[config.mk]
export PLATFORM = asap7
export DESIGN_NAME = uart_rx_fpga
export DESIGN_NICKNAME = d
export VERILOG_FILES = /design/src/rtl/uart_fpga_pkg.sv /design/src/rtl/sync_2ff.sv /design/src/rtl/uart_rx_fpga.sv
export SDC_FILE = /design/constraint.sdc
export NUM_CORES = 1
export LEC_CHECK = 0
export BUFFER_PORTS_ARGS = -buffer_cell BUFx2_ASAP7_75t_R
export CORE_MARGIN = 1
export CORE_UTILIZATION = 50
export CORNER = WC
export CTS_CLUSTER_DIAMETER = 8
export DETAILED_ROUTE_END_ITERATION = 7
export MAX_ROUTING_LAYER = M5
export PLACE_DENSITY = 0.74
export SLEW_MARGIN = 0
export SYNTH_ARGS = -nofsm -noshare
export SYNTH_HDL_FRONTEND = slang
export SYNTH_SLANG_ARGS = --single-unit
[constraint.sdc]
# times in ps, capacitances in fF
create_clock -name clk -period 534 [get_ports clk]
set_clock_uncertainty 5 [all_clocks]
set_input_delay 53.4 -clock clk [delete_from_list [all_inputs] [get_ports clk]]
set_output_delay 53.4 -clock clk [all_outputs]
set_load 5 [all_outputs]
[src/rtl/uart_fpga_pkg.sv]
// Shared types and packet layout for the FPGA-side UART receiver.
package uart_fpga_pkg;

   typedef enum logic [2:0] {IDLE, START, DATA, STOP, WAIT_HIGH} rx_state_t;

   // Field positions inside the 64-bit packet from the chip transmitter.
   localparam int unsigned PKT_TYPE_LSB   = 0;
   localparam int unsigned PKT_TYPE_MSB   = 1;
   localparam int unsigned CHIP_ID_LSB    = 2;
   localparam int unsigned CHIP_ID_MSB    = 9;
   localparam int unsigned CHANNEL_ID_LSB = 10;
   localparam int unsigned CHANNEL_ID_MSB = 15;
   localparam int unsigned TIMESTAMP_LSB  = 16;
   localparam int unsigned TIMESTAMP_MSB  = 43;
   localparam int unsigned ADC_DATA_LSB   = 46;
   localparam int unsigned ADC_DATA_MSB   = 55;
   localparam int unsigned PARITY_BIT     = 63;

   localparam logic [31:0] CFG_MAGIC = 32'h8950_4E47;

endpackage

[src/rtl/sync_2ff.sv]
// Two-flop synchronizer for a single asynchronous input bit.
module sync_2ff #(
   parameter logic RESET_VAL = 1'b0
) (
   input  logic clk,
   input  logic reset_n,
   input  logic d,
   output logic q
);

   logic meta_q;

   always_ff @(posedge clk or negedge reset_n) begin
      if (!reset_n) begin
         meta_q <= RESET_VAL;
         q      <= RESET_VAL;
      end else begin
         meta_q <= d;
         q      <= meta_q;
      end
   end

endmodule

[src/rtl/uart_rx_fpga.sv]
// Oversampling UART receiver: start, WIDTH data bits LSB-first, stop; odd parity check and
// valid/ack handshake towards readout logic.
module uart_rx_fpga
   import uart_fpga_pkg::*;
#(
   parameter int unsigned WIDTH      = 64,
   parameter int unsigned OVERSAMPLE = 8
) (
   input  logic             clk,
   input  logic             reset_n,
   input  logic             rx_in,
   output logic [WIDTH-1:0] rx_data,
   output logic             rx_valid,
   input  logic             rx_ack,
   output logic             rx_parity_err,
   output logic             rx_frame_err,
   output logic             rx_overrun,
   output logic             rx_busy
);

   localparam int unsigned CW = $clog2(OVERSAMPLE);
   localparam int unsigned BW = $clog2(WIDTH + 1);
   localparam logic [CW-1:0] HALF_M1  = CW'(OVERSAMPLE / 2 - 1);
   localparam logic [CW-1:0] FULL_M1  = CW'(OVERSAMPLE - 1);
   localparam logic [BW-1:0] LAST_BIT = BW'(WIDTH - 1);

   logic rx_s;

   sync_2ff #(
      .RESET_VAL(1'b1)
   ) u_sync (
      .clk    (clk),
      .reset_n(reset_n),
      .d      (rx_in),
      .q      (rx_s)
   );

   rx_state_t        state_q, state_d;
   logic [CW-1:0]    cnt_q, cnt_d;
   logic [BW-1:0]    bitcnt_q, bitcnt_d;
   logic [WIDTH-1:0] shift_q, shift_d;
   logic [WIDTH-1:0] data_q, data_d;
   logic             valid_q, valid_d;
   logic             perr_q, perr_d;
   logic             ferr_q, ferr_d;
   logic             ovr_q, ovr_d;
   logic             load;

   always_comb begin
      state_d  = state_q;
      cnt_d    = cnt_q;
      bitcnt_d = bitcnt_q;
      shift_d  = shift_q;
      ferr_d   = 1'b0;
      load     = 1'b0;

      unique case (state_q)
         IDLE: begin
            if (!rx_s) begin
               state_d = START;
               cnt_d   = '0;
            end
         end
         START: begin
            if (cnt_q == HALF_M1) begin
               cnt_d    = '0;
               bitcnt_d = '0;
               state_d  = rx_s ? IDLE : DATA;
            end else begin
               cnt_d = cnt_q + 1'b1;
            end
         end
         DATA: begin
            if (cnt_q == FULL_M1) begin
               // Right shift: after WIDTH samples the first bit received sits at bit 0.
               shift_d  = {rx_s, shift_q[WIDTH-1:1]};
               cnt_d    = '0;
               bitcnt_d = bitcnt_q + 1'b1;
               if (bitcnt_q == LAST_BIT) state_d = STOP;
            end else begin
               cnt_d = cnt_q + 1'b1;
            end
         end
         STOP: begin
            if (cnt_q == FULL_M1) begin
               cnt_d = '0;
               if (rx_s) begin
                  load    = 1'b1;
                  state_d = IDLE;
               end else begin
                  ferr_d  = 1'b1;
                  state_d = WAIT_HIGH;
               end
            end else begin
               cnt_d = cnt_q + 1'b1;
            end
         end
         WAIT_HIGH: begin
            if (rx_s) state_d = IDLE;
         end
         default: state_d = IDLE;
      endcase
   end

   // Handshake: an ack in the load cycle consumes the old word, so no overrun.
   always_comb begin
      data_d  = data_q;
      valid_d = valid_q;
      perr_d  = perr_q;
      ovr_d   = 1'b0;
      if (load) begin
         data_d  = shift_q;
         valid_d = 1'b1;
         perr_d  = ~(^shift_q);
         ovr_d   = valid_q & ~rx_ack;
      end else if (valid_q && rx_ack) begin
         valid_d = 1'b0;
         perr_d  = 1'b0;
      end
   end

   always_ff @(posedge clk or negedge reset_n) begin
      if (!reset_n) begin
         state_q  <= IDLE;
         cnt_q    <= '0;
         bitcnt_q <= '0;
         shift_q  <= '0;
         data_q   <= '0;
         valid_q  <= 1'b0;
         perr_q   <= 1'b0;
         ferr_q   <= 1'b0;
         ovr_q    <= 1'b0;
      end else begin
         state_q  <= state_d;
         cnt_q    <= cnt_d;
         bitcnt_q <= bitcnt_d;
         shift_q  <= shift_d;
         data_q   <= data_d;
         valid_q  <= valid_d;
         perr_q   <= perr_d;
         ferr_q   <= ferr_d;
         ovr_q    <= ovr_d;
      end
   end

   assign rx_data       = data_q;
   assign rx_valid      = valid_q;
   assign rx_parity_err = perr_q;
   assign rx_frame_err  = ferr_q;
   assign rx_overrun    = ovr_q;
   assign rx_busy       = (state_q != IDLE);

endmodule

==> impl_results.html, run 1 <==
<table>
<tr><th>Metric</th><th>Value</th></tr>
<tr><th colspan="2">Drt</th></tr>
<tr><td>Number of detailed-route iterations in the first pass</td><td>3</td></tr>
<tr><td>Sum of routed wire length over all layers</td><td>approximately 1700 um</td></tr>
<tr><td>Remaining number of nets flagged by the antenna check after routing</td><td>0</td></tr>
<tr><td>Violation count after the first detailed-route iteration</td><td>between 150 and 200</td></tr>
<tr><td>Number of design rule violations left after detail routing</td><td>0</td></tr>
<tr><td>WL M2</td><td>670 um</td></tr>
<tr><td>Average wire per standard cell</td><td>around 1.7 um</td></tr>
<tr><td>DR vias/cell</td><td>roughly 6.3</td></tr>
<tr><td>Total M4 wirelength after detailed routing</td><td>about 120 um</td></tr>
<tr><td>Via count</td><td>about 6,300</td></tr>
<tr><td>M3 routed WL</td><td>just under 900 um</td></tr>
<tr><th colspan="2">Timing</th></tr>
<tr><td>Final hold viol count</td><td>0</td></tr>
<tr><td>Maximum clock frequency</td><td>about 2.1 GHz</td></tr>
<tr><td>Shortest clock period the worst path allows after layout</td><td>between 400 and 500 ps</td></tr>
<tr><td>RSZ-0062 raised after global routing</td><td>false</td></tr>
<tr><td>Max transition margin</td><td>32.9%</td></tr>
<tr><td>Count of final setup violators</td><td>0</td></tr>
<tr><td>Number of max-slew violations in the final report</td><td>0</td></tr>
<tr><td>Slew at the pin closest to its max-slew limit</td><td>around 210 ps</td></tr>
<tr><td>Final TNS setup</td><td>0 ps</td></tr>
<tr><td>Share of the cycle needed by the critical path after routing</td><td>88.5%</td></tr>
<tr><th colspan="2">Yosys</th></tr>
<tr><td>Post-synthesis cell type count</td><td>30</td></tr>
<tr><td>Synth warn</td><td>1</td></tr>
<tr><td>Area share of the largest cell type after synthesis</td><td>52.4%</td></tr>
<tr><td>Post-synth top cells</td><td>DFFASRHQNx1_ASAP7_75t_R, INVx1_ASAP7_75t_R, OA21x2_ASAP7_75t_R</td></tr>
<tr><td>Most frequent cell after synthesis</td><td>DFFASRHQNx1_ASAP7_75t_R</td></tr>
<tr><td>Cell count after synthesis</td><td>~660</td></tr>
<tr><td>Share of synthesized area occupied by flip-flops and latches</td><td>52.4%</td></tr>
<tr><td>Library cell with the largest summed area after synthesis</td><td>DFFASRHQNx1_ASAP7_75t_R</td></tr>
<tr><td>Dominant cells by area after synthesis</td><td>DFFASRHQNx1_ASAP7_75t_R, XNOR2x1_ASAP7_75t_R, AOI21x1_ASAP7_75t_R, OA21x2_ASAP7_75t_R, NAND2x1_ASAP7_75t_R</td></tr>
<tr><td>Area of the mapped netlist</td><td>106 um2</td></tr>
<tr><td>Yosys reg bits</td><td>147</td></tr>
<tr><td>Async set or reset register ratio after synthesis</td><td>100%</td></tr>
<tr><td>Mean post-synth cell area</td><td>0.161 um2</td></tr>
<tr><td>Most instantiated flip-flop cell in the synthesis netlist</td><td>DFFASRHQNx1_ASAP7_75t_R</td></tr>
<tr><th colspan="2">Worst hold path</th></tr>
<tr><td>Class of the worst hold path</td><td>input port to register</td></tr>
<tr><th colspan="2">Critical path</th></tr>
<tr><td>Maximum cell stage delay along the critical path</td><td>between 100 and 150 ps</td></tr>
<tr><td>Type of the worst setup path</td><td>register to register</td></tr>
<tr><td>Kind of end point of the critical path</td><td>register</td></tr>
<tr><td>CP startpoint kind</td><td>register</td></tr>
<tr><td>Critical path required time</td><td>between 600 and 700 ps</td></tr>
<tr><td>Maximum net fanout on the critical path</td><td>24</td></tr>
<tr><td>Critical path cell sequence</td><td>OR2x2, NOR2x1, AND4x1, BUFx6f, BUFx3, OA21x2</td></tr>
<tr><td>Data arrival time of the critical path</td><td>558 ps</td></tr>
<tr><td>Slowest library cell on the worst path</td><td>DFFASRHQNx1_ASAP7_75t_R</td></tr>
<tr><th colspan="2">Clock network</th></tr>
<tr><td>Clock slew at the register clock pins of the worst setup and hold paths</td><td>roughly 22 ps</td></tr>
<tr><td>Number of buffers created by CTS</td><td>17</td></tr>
<tr><td>Library cell used as clock root buffer</td><td>BUFx4_ASAP7_75t_R</td></tr>
<tr><td>Clock latency on the worst-skew pair</td><td>~120 ps</td></tr>
<tr><td>Number of levels in the clock H-tree</td><td>4</td></tr>
<tr><td>Largest buffer count on any clock path</td><td>2</td></tr>
<tr><td>Number of clock sinks</td><td>around 150</td></tr>
<tr><td>CTS tree</td><td>built</td></tr>
<tr><th colspan="2">Pwr</th></tr>
<tr><td>Int Power</td><td>between 0.0009 and 0.001 W</td></tr>
<tr><td>Power density over the cells</td><td>about 12,000 nW/um2</td></tr>
<tr><td>Switching power of the nets</td><td>about 0.00063 W</td></tr>
<tr><td>Portion of total power attributed to the clock network</td><td>16.1%</td></tr>
<tr><td>Combinational power share</td><td>between 50% and 60%</td></tr>
<tr><td>Relative contribution of sequential cells to total power</td><td>approximately 33%</td></tr>
<tr><td>Worst ir drop on vdd</td><td>6390 uV</td></tr>
<tr><td>Sw frac</td><td>about 40%</td></tr>
<tr><td>Leak Pwr</td><td>between 1000 and 1500 nW</td></tr>
<tr><th colspan="2">Final layout</th></tr>
<tr><td>Fin nets</td><td>about 900</td></tr>
<tr><td>Fill count</td><td>between 1,000 and 1,500</td></tr>
<tr><td>Antenna diode count</td><td>0</td></tr>
<tr><td>Share of final-layout standard cells stronger than drive strength 1</td><td>between 20 and 25%</td></tr>
<tr><td>Core Util, Final</td><td>between 60% and 70%</td></tr>
<tr><td>Layout-stage area growth over the synthesis result</td><td>18.3%</td></tr>
<tr><th colspan="2">Floorplanning</th></tr>
<tr><td>Standard-cell rows</td><td>53</td></tr>
<tr><td>Initial core utilization</td><td>between 50% and 60%</td></tr>
<tr><td>Area of the core region</td><td>around 210 um2</td></tr>
<tr><td>Floorplan die area</td><td>275 um2</td></tr>
<tr><td>Vertical extent of the die</td><td>approximately 17 um</td></tr>
<tr><td>Horizontal extent of the die</td><td>roughly 17 um</td></tr>
<tr><td>Number of top-level pins</td><td>73</td></tr>
<tr><th colspan="2">GRT</th></tr>
<tr><td>First-pass GRT wire length</td><td>between 2000 and 3000 um</td></tr>
<tr><td>Vias in the first global route</td><td>5,779</td></tr>
<tr><td>GRT Overall Usage</td><td>10.2%</td></tr>
<tr><td>Maximum number of pins on one net before global-route repair</td><td>65</td></tr>
<tr><td>Remaining Overflow, GRT</td><td>0</td></tr>
<tr><th colspan="2">Placed design</th></tr>
<tr><td>GP Congestion</td><td>between 0.5 and 0.6</td></tr>
<tr><td>Number of port buffers</td><td>between 70 and 80</td></tr>
<tr><td>Post-DP HPWL</td><td>~1200 um</td></tr>
<tr><th colspan="2">Run</th></tr>
<tr><td>Maximum capacitance violations</td><td>0</td></tr>
<tr><th colspan="2">Outcome</th></tr>
<tr><td>Outcome</td><td>completed</td></tr>
</table>
-- layout make-up --
class                           count  area (um2)  area share [%]
Inverter                           83        3.63            2.88
Timing Repair Buffer              103        8.06            6.40
Sequential cell                   147        55.7            44.3
Clock buffer                       27        5.07            4.03
Tap cell                          106        3.09            2.45
Multi-Input combinational cell    391        43.5            34.5
Tie cell                          147        6.43            5.11
Clock inverter                      5       0.423           0.336
-- layer usage --
metal | GRT usage (%) | vias up | part of all wire (%)
M3 | 15.2 | 274 | 51
M4 | 2.04 | 56 | 7.1
M5 | 2.42 | 0 | 3.0
M2 | 19.1 | 3670 | 39
M7 | - | - | 0
M6 | - | 0 | 0
M1 | - | 2345 | -
-- power by group through the flow --
| stage | Sequential (W) | Combinational (W) | Clock (W) |
|---|---|---|---|
| floorplan | 0.000501 | 0.000708 | 0 |
| finish | 0.000516 | 0.000785 | 0.000251 |
| detailed placement | 0.000522 | 0.000788 | 0 |
| global route | 0.000525 | 0.000812 | 0.000261 |
| CTS | 0.000517 | 0.000790 | 0.000253 |
| global placement | 0.000520 | 0.000782 | 0 |
-- repair_timing --
action	CTS	global route
hold endpoints to repair	67	5
hold buffers	10	1
setup buffers	0	0
-- through the flow --
step,setup slack (ps),hold WS [ps],total power (W),instance area [um2],std cells
2_1_floorplan,109,5.56,0.00121,113,809
3_3_place_gp,72.9,55.2,0.00130,120,966
3_5_place_dp,65.7,55.4,0.00131,120,966
4_1_cts,62.9,1.10,0.00156,126,1008
5_1_grt,46.1,11.7,0.00160,126,1009
6_report,61.3,15.0,0.00155,126,1009
-- cell usage in the layout, fill, tap and decap left out, types with 3 or more instances in the layout --
cell type / n
AND3x1_ASAP7_75t_R: 68
AND4x1_ASAP7_75t_R: 4
AO21x1_ASAP7_75t_R: 11
AOI21x1_ASAP7_75t_R: 66
BUFx10_ASAP7_75t_R: 18
BUFx2_ASAP7_75t_R: 94
BUFx3_ASAP7_75t_R: 3
BUFx6f_ASAP7_75t_R: 5
BUFx8_ASAP7_75t_R: 8
DFFASRHQNx1_ASAP7_75t_R: 147
INVx1_ASAP7_75t_R: 83
NAND2x1_ASAP7_75t_R: 71
NOR2x1_ASAP7_75t_R: 5
OA21x2_ASAP7_75t_R: 72
OAI21x1_ASAP7_75t_R: 7
OR2x2_ASAP7_75t_R: 5
OR3x1_ASAP7_75t_R: 3
OR4x1_ASAP7_75t_R: 3
TIEHIx1_ASAP7_75t_R: 147
XNOR2x1_ASAP7_75t_R: 52
XNOR2x2_ASAP7_75t_R: 4
XOR2x1_ASAP7_75t_R: 8
-- worst max-delay path: cells and delay by family (launching register included) --
| family | cells | cell delay (ps) |
|---|---|---|
| simple gates | 3 | 153 |
| flops | 1 | 116 |
| buf+inv | 2 | 108 |
| compound gates | 1 | 51 |
-- worst paths after layout --
path                               start  depth (start not counted)            end  slack (ps)
max                             cnt_q[1]                          6    rx_data[44]          61
min                               rx_ack                          5       rx_valid          15
max reg2reg                     cnt_q[1]                          6    rx_data[44]          61
min reg2reg                u_sync.meta_q                          1       u_sync.q          64
max in group asynchronous        reset_n                          5  u_sync.meta_q         383
min in group asynchronous        reset_n                          5    shift_q[29]          25
-- logic make-up (layout without fill, tap and decap cells) --
kind of cell | Yosys count | after routing | synth area share (%)
AOI/OAI and AO/OA | 161 | 161 | 16.4
buffers and inverters | 124 | 218 | 6.74
DFF | 147 | 147 | 52.4
and+or+nand+nor | 165 | 165 | 13.9
xor gates and xnor gates | 65 | 65 | 10.6
other | 1 | 147 | 0.0411
-- state kept, by name, indices dropped and copies added, names as in the netlist --
name / flops
rx_data: 64
shift_q: 64
bitcnt_q: 7
cnt_q: 3
state_q: 3
rx_frame_err: 1
rx_overrun: 1
rx_parity_err: 1
rx_valid: 1
u_sync.meta_q: 1
u_sync.q: 1
(Power assumes the default switching activity.)
==> inputs of run 2 (changes only) <==
--- a/config.mk
+++ b/config.mk
@@ -9,6 +9,7 @@
 export CORE_MARGIN = 1
 export CORE_UTILIZATION = 50
 export CORNER = WC
+export CTS_BUF_LIST = BUFx4_ASAP7_75t_R BUFx8_ASAP7_75t_R
 export CTS_CLUSTER_DIAMETER = 8
 export DETAILED_ROUTE_END_ITERATION = 7
 export MAX_ROUTING_LAYER = M5
==> run 2 against run 1 <==
Sequential power about the same; core utilization decreased by 0.39 points; via count increased by 0.93%; clock power decreased by 14%; flip-flop and latch count unchanged; combinational power about the same; critical path depth unchanged; count of clock-buffer cells in the layout decreased by 2; largest power group unchanged; highest routed layer unchanged.
==> impl_results.html, run 2 (synthesis gave the netlist of run 1 again) <==
<table>
<tr><th>Metric</th><th>Value</th></tr>
<tr><th colspan="2">Final layout</th></tr>
<tr><td>Most frequent cells in the layout</td><td>DFFASRHQNx1_ASAP7_75t_R, TIEHIx1_ASAP7_75t_R, BUFx2_ASAP7_75t_R, INVx1_ASAP7_75t_R, OA21x2_ASAP7_75t_R (unchanged)</td></tr>
<tr><td>Layout-stage area growth over the synthesis result</td><td>17.6% (was 18.3%)</td></tr>
<tr><td>Area of the multi-input gates</td><td>43.5 um2 (unchanged)</td></tr>
<tr><td>Summed area of non-filler cells in the final layout</td><td>125 um2 (was 126 um2)</td></tr>
<tr><td>Core Util, Final</td><td>60.2% (was 60.6%)</td></tr>
<tr><td>Fill count</td><td>1,117 (was 1,111)</td></tr>
<tr><td>Antenna diode count</td><td>0 (unchanged)</td></tr>
<tr><td>Sequential cell area</td><td>55.7 um2 (unchanged)</td></tr>
<tr><td>Share of final-layout standard cells stronger than drive strength 1</td><td>24.8% (was 24.9%)</td></tr>
<tr><td>Fin nets</td><td>893 (was 894)</td></tr>
<tr><th colspan="2">Pwr</th></tr>
<tr><td>Combinational power share</td><td>51.7% (was 50.6%)</td></tr>
<tr><td>Relative contribution of sequential cells to total power</td><td>34.1% (was 33.3%)</td></tr>
<tr><td>Worst ir drop on vdd</td><td>6220 uV (was 6390 uV)</td></tr>
<tr><td>Leak Pwr</td><td>1220 nW (was 1240 nW)</td></tr>
<tr><td>Power density over the cells</td><td>12,100 nW/um2 (was 12,300 nW/um2)</td></tr>
<tr><td>Int Power</td><td>0.000890 W (was 0.000925 W)</td></tr>
<tr><td>Portion of total power attributed to the clock network</td><td>14.2% (was 16.1%)</td></tr>
<tr><td>Sw frac</td><td>41.1% (was 40.3%)</td></tr>
<tr><td>Switching power of the nets</td><td>0.000623 W (was 0.000626 W)</td></tr>
<tr><th colspan="2">Floorplanning</th></tr>
<tr><td>Area of the core region</td><td>208 um2 (unchanged)</td></tr>
<tr><td>Standard-cell rows</td><td>53 (unchanged)</td></tr>
<tr><td>Number of top-level pins</td><td>73 (unchanged)</td></tr>
<tr><td>Floorplan die area</td><td>275 um2 (unchanged)</td></tr>
<tr><td>Vertical extent of the die</td><td>16.6 um (unchanged)</td></tr>
<tr><td>Horizontal extent of the die</td><td>16.6 um (unchanged)</td></tr>
<tr><td>Initial core utilization</td><td>51.2% (unchanged)</td></tr>
<tr><th colspan="2">Clock network</th></tr>
<tr><td>Number of buffers created by CTS</td><td>17 (unchanged)</td></tr>
<tr><td>Setup Fix Bufs, Post-CTS</td><td>0 (unchanged)</td></tr>
<tr><td>Clock latency on the worst-skew pair</td><td>116 ps (was 124 ps)</td></tr>
<tr><td>Number of clock sinks</td><td>147 (unchanged)</td></tr>
<tr><td>Hold-fix buffers, CTS</td><td>10 (unchanged)</td></tr>
<tr><td>Number of levels in the clock H-tree</td><td>4 (unchanged)</td></tr>
<tr><td>Clock slew at the register clock pins of the worst setup and hold paths</td><td>25 ps (was 22 ps)</td></tr>
<tr><td>Largest buffer count on any clock path</td><td>2 (unchanged)</td></tr>
<tr><td>Library cell used as clock root buffer</td><td>BUFx4_ASAP7_75t_R (unchanged)</td></tr>
<tr><td>CTS tree</td><td>built (unchanged)</td></tr>
<tr><th colspan="2">Drt</th></tr>
<tr><td>Via count</td><td>6,404 (was 6,345)</td></tr>
<tr><td>Number of detailed-route iterations in the first pass</td><td>2 (was 3)</td></tr>
<tr><td>Violation count after the first detailed-route iteration</td><td>154 (was 169)</td></tr>
<tr><td>Number of design rule violations left after detail routing</td><td>0 (unchanged)</td></tr>
<tr><td>Average wire per standard cell</td><td>1.70 um (about the same)</td></tr>
<tr><td>DR vias/cell</td><td>6.35 (was 6.29)</td></tr>
<tr><td>Sum of routed wire length over all layers</td><td>1720 um (about the same)</td></tr>
<tr><td>Remaining number of nets flagged by the antenna check after routing</td><td>0 (unchanged)</td></tr>
<tr><th colspan="2">Outcome</th></tr>
<tr><td>Outcome</td><td>completed (unchanged)</td></tr>
<tr><th colspan="2">Placed design</th></tr>
<tr><td>Post-DP HPWL</td><td>1170 um (unchanged)</td></tr>
<tr><td>GP Congestion</td><td>0.569 (unchanged)</td></tr>
<tr><td>Number of port buffers</td><td>72 (unchanged)</td></tr>
<tr><td>Area post-placement</td><td>120 um2 (unchanged)</td></tr>
<tr><th colspan="2">Critical path</th></tr>
<tr><td>Critical path cell sequence</td><td>OR2x2, NOR2x1, AND4x1, BUFx6f, BUFx3, OA21x2 (unchanged)</td></tr>
<tr><td>Critical path required time</td><td>612 ps (was 619 ps)</td></tr>
<tr><td>Data arrival time of the critical path</td><td>550 ps (was 558 ps)</td></tr>
<tr><td>Maximum cell stage delay along the critical path</td><td>117 ps (was 116 ps)</td></tr>
<tr><td>Kind of end point of the critical path</td><td>register (unchanged)</td></tr>
<tr><td>Type of the worst setup path</td><td>register to register (unchanged)</td></tr>
<tr><td>CP startpoint kind</td><td>register (unchanged)</td></tr>
<tr><td>Maximum net fanout on the critical path</td><td>24 (unchanged)</td></tr>
<tr><td>Combined buffer and inverter count along the critical path</td><td>2 (unchanged)</td></tr>
<tr><td>CP top delay family</td><td>simple AND/OR/NAND/NOR gates (unchanged)</td></tr>
<tr><td>Slowest library cell on the worst path</td><td>DFFASRHQNx1_ASAP7_75t_R (unchanged)</td></tr>
<tr><th colspan="2">Timing</th></tr>
<tr><td>Final hold viol count</td><td>0 (unchanged)</td></tr>
<tr><td>Share of the cycle needed by the critical path after routing</td><td>88.5% (about the same)</td></tr>
<tr><td>Count of final setup violators</td><td>0 (unchanged)</td></tr>
<tr><td>Max transition margin</td><td>33.5% (was 32.9%)</td></tr>
<tr><td>RSZ-0062 raised after global routing</td><td>false (unchanged)</td></tr>
<tr><td>Shortest clock period the worst path allows after layout</td><td>473 ps (about the same)</td></tr>
<tr><td>Number of max-slew violations in the final report</td><td>0 (unchanged)</td></tr>
<tr><td>Slew at the pin closest to its max-slew limit</td><td>213 ps (was 215 ps)</td></tr>
<tr><td>Final TNS setup</td><td>0 ps (unchanged)</td></tr>
<tr><td>Maximum clock frequency</td><td>2.12 GHz (about the same)</td></tr>
<tr><th colspan="2">GRT</th></tr>
<tr><td>First-pass GRT wire length</td><td>2880 um (was 2860 um)</td></tr>
<tr><td>GRT Overall Usage</td><td>10.3% (was 10.2%)</td></tr>
<tr><td>Maximum number of pins on one net before global-route repair</td><td>63 (was 65)</td></tr>
<tr><td>Vias in the first global route</td><td>5,828 (was 5,779)</td></tr>
<tr><td>Remaining Overflow, GRT</td><td>0 (unchanged)</td></tr>
<tr><th colspan="2">Run</th></tr>
<tr><td>Maximum capacitance violations</td><td>0 (unchanged)</td></tr>
<tr><th colspan="2">Worst hold path</th></tr>
<tr><td>Class of the worst hold path</td><td>input port to register (unchanged)</td></tr>
</table>
==> run 2: cell types whose count changed in the layout (fill, tap and decap cells not counted) <==
cell	change
BUFx4_ASAP7_75t_R	+1
BUFx8_ASAP7_75t_R	+16
INVx2_ASAP7_75t_R	+2
BUFx2_ASAP7_75t_R	-2
BUFx10_ASAP7_75t_R	-18
==> run 2: through the flow <==
stage | hold slack [ps] | setup slack (ps) | power (W) | instances
detailed placement | 55.4 | 65.7 | 0.00131 | 966
global placement | 55.2 | 72.9 | 0.00130 | 966
CTS | 3.05 | 62.6 | 0.00152 | 1008
global route | 2.17 | 45.6 | 0.00156 | 1008
floorplan | 5.56 | 109 | 0.00121 | 809
finish | 8.16 | 61.4 | 0.00151 | 1008
==> run 2: power groups by stage <==
stage                     registers [W]  logic (W)  clock network (W)
after floorplan                0.000501   0.000708                  0
after global placement         0.000520   0.000782                  0
after detailed placement       0.000522   0.000788                  0
after CTS                      0.000517   0.000791           0.000217
after global routing           0.000525   0.000813           0.000226
final                          0.000516   0.000784           0.000215
==> run 2: metal layers <==
layer / wire length [um] / share of wire [%] / vias up / track usage, %
M1: - / - / 2346 / -
M2: 662 / 39 / 3676 / 19.2
M3: 872 / 51 / 325 / 15.4
M4: 138 / 8.0 / 57 / 2.25
M5: 44 / 2.6 / 0 / 2.00
M6: 0 / 0 / 0 / -
M7: 0 / 0 / - / -
==> run 2: worst register-to-register path, delay by kind of cell (launching register included) <==
kind / cells / stage delay [ps]
buffers and inverters: 2 / 109
and+or+nand+nor: 3 / 154
AOI/OAI and AO/OA: 1 / 56
DFF: 1 / 117
==> run 2: final timing paths <==
kind                                     from     endpoint  slack, ps  cells past startpoint
worst max-delay path                 cnt_q[1]  rx_data[44]         61                      6
min in group asynchronous             reset_n     u_sync.q         20                      5
max in group asynchronous             reset_n  shift_q[63]        420                      5
worst max register to register       cnt_q[1]  rx_data[44]         61                      6
worst min-delay path                   rx_ack   rx_overrun          8                      5
worst min register to register  u_sync.meta_q     u_sync.q         63                      1
==> run 2: cell type report <==
cell class | instances | share of cell area, %
Sequential cell | 147 | 44.5
Multi-Input combinational cell | 391 | 34.8
Timing Repair Buffer | 102 | 6.39
Tie cell | 147 | 5.14
Clock buffer | 25 | 3.38
Inverter | 83 | 2.90
Tap cell | 106 | 2.47
Clock inverter | 7 | 0.431
==> inputs of run 3 (changes only) <==
--- a/config.mk
+++ b/config.mk
@@ -9,7 +9,7 @@
 export CORE_MARGIN = 1
 export CORE_UTILIZATION = 50
 export CORNER = WC
-export CTS_BUF_LIST = BUFx4_ASAP7_75t_R BUFx8_ASAP7_75t_R
+export CTS_BUF_LIST = BUFx8_ASAP7_75t_R
 export CTS_CLUSTER_DIAMETER = 8
 export DETAILED_ROUTE_END_ITERATION = 7
 export MAX_ROUTING_LAYER = M5
==> run 3 against run 2 <==
The run now ends with negative hold slack unresolved; cell area shrank 0.42%; final cell count down 0.60%; wire length decreased by 1.2%; combinational power about the same.
==> impl_results.html, run 3 (synthesis gave the netlist of run 1 again) <==
<table>
<tr><th>Metric</th><th>Value</th></tr>
<tr><th colspan="2">Outcome</th></tr>
<tr><td>Failing checks</td><td>negative hold slack</td></tr>
<tr><td>Outcome</td><td>finished with violations (was completed)</td></tr>
<tr><th colspan="2">Run</th></tr>
<tr><td>Maximum capacitance violations</td><td>0 (unchanged)</td></tr>
<tr><th colspan="2">Floorplanning</th></tr>
<tr><td>Horizontal extent of the die</td><td>16.6 um (unchanged)</td></tr>
<tr><td>Initial core utilization</td><td>51.2% (unchanged)</td></tr>
<tr><td>Area of the core region</td><td>208 um2 (unchanged)</td></tr>
<tr><td>Floorplan die area</td><td>275 um2 (unchanged)</td></tr>
<tr><td>Vertical extent of the die</td><td>16.6 um (unchanged)</td></tr>
<tr><td>Standard-cell rows</td><td>53 (unchanged)</td></tr>
<tr><td>Number of top-level pins</td><td>73 (unchanged)</td></tr>
<tr><th colspan="2">Placed design</th></tr>
<tr><td>GP Congestion</td><td>0.569 (unchanged)</td></tr>
<tr><td>Worst slack at placement</td><td>65.7 ps (unchanged)</td></tr>
<tr><td>Number of port buffers</td><td>72 (unchanged)</td></tr>
<tr><td>Placed cell count</td><td>966 (unchanged)</td></tr>
<tr><td>Post-DP HPWL</td><td>1170 um (unchanged)</td></tr>
<tr><th colspan="2">Timing</th></tr>
<tr><td>Worst-case hold slack</td><td>-0.278 ps (was 8.16 ps)</td></tr>
<tr><td>Shortest clock period the worst path allows after layout</td><td>472 ps (was 473 ps)</td></tr>
<tr><td>RSZ-0062 raised after global routing</td><td>false (unchanged)</td></tr>
<tr><td>Max transition margin</td><td>33.5% (about the same)</td></tr>
<tr><td>Final worst setup slack</td><td>61.5 ps (was 61.4 ps)</td></tr>
<tr><td>Maximum clock frequency</td><td>2.12 GHz (about the same)</td></tr>
<tr><td>Final hold viol count</td><td>1 (was 0)</td></tr>
<tr><td>Count of final setup violators</td><td>0 (unchanged)</td></tr>
<tr><td>Number of max-slew violations in the final report</td><td>0 (unchanged)</td></tr>
<tr><td>Final TNS setup</td><td>0 ps (unchanged)</td></tr>
<tr><td>Share of the cycle needed by the critical path after routing</td><td>88.5% (about the same)</td></tr>
<tr><td>Slew at the pin closest to its max-slew limit</td><td>213 ps (about the same)</td></tr>
<tr><th colspan="2">Clock network</th></tr>
<tr><td>Number of levels in the clock H-tree</td><td>4 (unchanged)</td></tr>
<tr><td>Clock slew at the register clock pins of the worst setup and hold paths</td><td>25 ps (about the same)</td></tr>
<tr><td>Number of clock sinks</td><td>147 (unchanged)</td></tr>
<tr><td>Setup Fix Bufs, Post-CTS</td><td>0 (unchanged)</td></tr>
<tr><td>Number of resized instances in the post-cts repair step</td><td>0</td></tr>
<tr><td>Largest buffer count on any clock path</td><td>2 (unchanged)</td></tr>
<tr><td>Number of buffers created by CTS</td><td>17 (unchanged)</td></tr>
<tr><td>CTS tree</td><td>built (unchanged)</td></tr>
<tr><td>Library cell used as clock root buffer</td><td>BUFx8_ASAP7_75t_R (was BUFx4_ASAP7_75t_R)</td></tr>
<tr><td>Clock latency on the worst-skew pair</td><td>91 ps (was 116 ps)</td></tr>
<tr><th colspan="2">GRT</th></tr>
<tr><td>First-pass GRT wire length</td><td>2850 um (was 2880 um)</td></tr>
<tr><td>Remaining Overflow, GRT</td><td>0 (unchanged)</td></tr>
<tr><td>Vias in the first global route</td><td>5,801 (was 5,828)</td></tr>
<tr><td>GRT Overall Usage</td><td>10.2% (was 10.3%)</td></tr>
<tr><td>Maximum number of pins on one net before global-route repair</td><td>67 (was 63)</td></tr>
<tr><th colspan="2">Final layout</th></tr>
<tr><td>Share of final-layout standard cells stronger than drive strength 1</td><td>24.2% (was 24.8%)</td></tr>
<tr><td>Antenna diode count</td><td>0 (unchanged)</td></tr>
<tr><td>Sequential cell area</td><td>55.7 um2 (unchanged)</td></tr>
<tr><td>Fin nets</td><td>887 (was 893)</td></tr>
<tr><td>Area of the multi-input gates</td><td>43.5 um2 (unchanged)</td></tr>
<tr><td>Most frequent cells in the layout</td><td>DFFASRHQNx1_ASAP7_75t_R, TIEHIx1_ASAP7_75t_R, BUFx2_ASAP7_75t_R, INVx1_ASAP7_75t_R, OA21x2_ASAP7_75t_R (unchanged)</td></tr>
<tr><td>Fill count</td><td>1,114 (was 1,117)</td></tr>
<tr><td>Number of non-filler instances in the completed layout</td><td>1,002 (was 1,008)</td></tr>
<tr><td>Layout-stage area growth over the synthesis result</td><td>17.1% (was 17.6%)</td></tr>
<tr><th colspan="2">Critical path</th></tr>
<tr><td>Type of the worst setup path</td><td>register to register (unchanged)</td></tr>
<tr><td>Slowest library cell on the worst path</td><td>DFFASRHQNx1_ASAP7_75t_R (unchanged)</td></tr>
<tr><td>Critical path cell sequence</td><td>OR2x2, NOR2x1, AND4x1, BUFx6f, OA21x2 (was OR2x2, NOR2x1, AND4x1, BUFx6f, BUFx3, OA21x2)</td></tr>
<tr><td>Kind of end point of the critical path</td><td>register (unchanged)</td></tr>
<tr><td>CP startpoint kind</td><td>register (unchanged)</td></tr>
<tr><td>CP top delay family</td><td>simple AND/OR/NAND/NOR gates (unchanged)</td></tr>
<tr><td>Critical Path Source</td><td>cnt_q[1] (unchanged)</td></tr>
<tr><td>Combined buffer and inverter count along the critical path</td><td>1 (was 2)</td></tr>
<tr><td>Reg-to-Reg Start</td><td>cnt_q[1] (unchanged)</td></tr>
<tr><td>Data arrival time of the critical path</td><td>527 ps (was 550 ps)</td></tr>
<tr><td>Maximum net fanout on the critical path</td><td>56 (was 24)</td></tr>
<tr><td>Maximum cell stage delay along the critical path</td><td>116 ps (was 117 ps)</td></tr>
<tr><td>Critical path required time</td><td>588 ps (was 612 ps)</td></tr>
<tr><th colspan="2">Drt</th></tr>
<tr><td>Remaining number of nets flagged by the antenna check after routing</td><td>0 (unchanged)</td></tr>
<tr><td>DR vias/cell</td><td>6.35 (about the same)</td></tr>
<tr><td>Via count</td><td>6,358 (was 6,404)</td></tr>
<tr><td>Violation count after the first detailed-route iteration</td><td>152 (was 154)</td></tr>
<tr><td>Number of design rule violations left after detail routing</td><td>0 (unchanged)</td></tr>
<tr><td>Sum of routed wire length over all layers</td><td>1700 um (was 1720 um)</td></tr>
<tr><td>Average wire per standard cell</td><td>1.69 um (was 1.70 um)</td></tr>
<tr><td>Number of detailed-route iterations in the first pass</td><td>3 (was 2)</td></tr>
<tr><th colspan="2">Pwr</th></tr>
<tr><td>Leak Pwr</td><td>1210 nW (was 1220 nW)</td></tr>
<tr><td>Worst ir drop on vdd</td><td>6210 uV (was 6220 uV)</td></tr>
<tr><td>Power density over the cells</td><td>12,100 nW/um2 (about the same)</td></tr>
<tr><td>Power after layout</td><td>0.00151 W (about the same)</td></tr>
<tr><th colspan="2">Worst hold path</th></tr>
<tr><td>Class of the worst hold path</td><td>input port to asynchronous set/reset pin (was input port to register)</td></tr>
</table>
## run 3: worst register-to-register path, stage delays in order, from the launching register on
cell and delay [ps]:
DFFASRHQNx1_ASAP7_75t_R 116, OR2x2_ASAP7_75t_R 53, NOR2x1_ASAP7_75t_R 34, AND4x1_ASAP7_75t_R 67
BUFx6f_ASAP7_75t_R 63, OA21x2_ASAP7_75t_R 102
## run 3: path summary, 6_finish.rpt
path	end	slack (ps)	cells after the start
max	rx_data[39]	62	5
max reg2reg	rx_data[39]	62	5
min reg2reg	u_sync.q	63	1
min	rx_data[27]	-0.3	2
min in group clk	rx_overrun	8	4
max in group asynchronous	rx_data[62]	375	3
## run 3: stage by stage
step / utilization [%] / hold slack [ps] / instance area (um2)
6_report: 59.9 / -0.278 / 125
3_3_place_gp: 57.5 / 55.2 / 120
4_1_cts: 59.9 / 3.90 / 125
5_1_grt: 59.9 / 2.55 / 125
3_5_place_dp: 57.5 / 55.4 / 120
2_1_floorplan: - / 5.56 / 113
## run 3: cell type report
class	count	share of cell area (%)
well taps	106	2.48
repair buffers	96	5.98
flip-flops and latches	147	44.7
inverters	83	2.91
clock buffers	24	3.37
multi-input cells	391	34.9
clock inverters	8	0.468
tie cells	147	5.16
## run 3: report_power, final
| part | internal [W] | switching [W] |
|---|---|---|
| combinational | 0.000376 | 0.000407 |
| clock | 0.000123 | 0.0000913 |
| sequential | 0.000392 | 0.000124 |
## run 3: routing by layer
metal	part of all wire (%)	routed length, um	GRT usage, %	up-vias
M2	39	655	19.1	3653
M6	0	0	-	0
M5	2.7	46	2.20	0
M7	0	0	-	-
M4	7.8	132	2.10	61
M3	51	863	15.1	310
M1	-	-	-	2334
## run 3: timing repair
action / in CTS / in global routing
hold buffers: 4 / 0
hold endpoints to repair: 65 / 0
endpoints found under the setup margin: 0 / 0
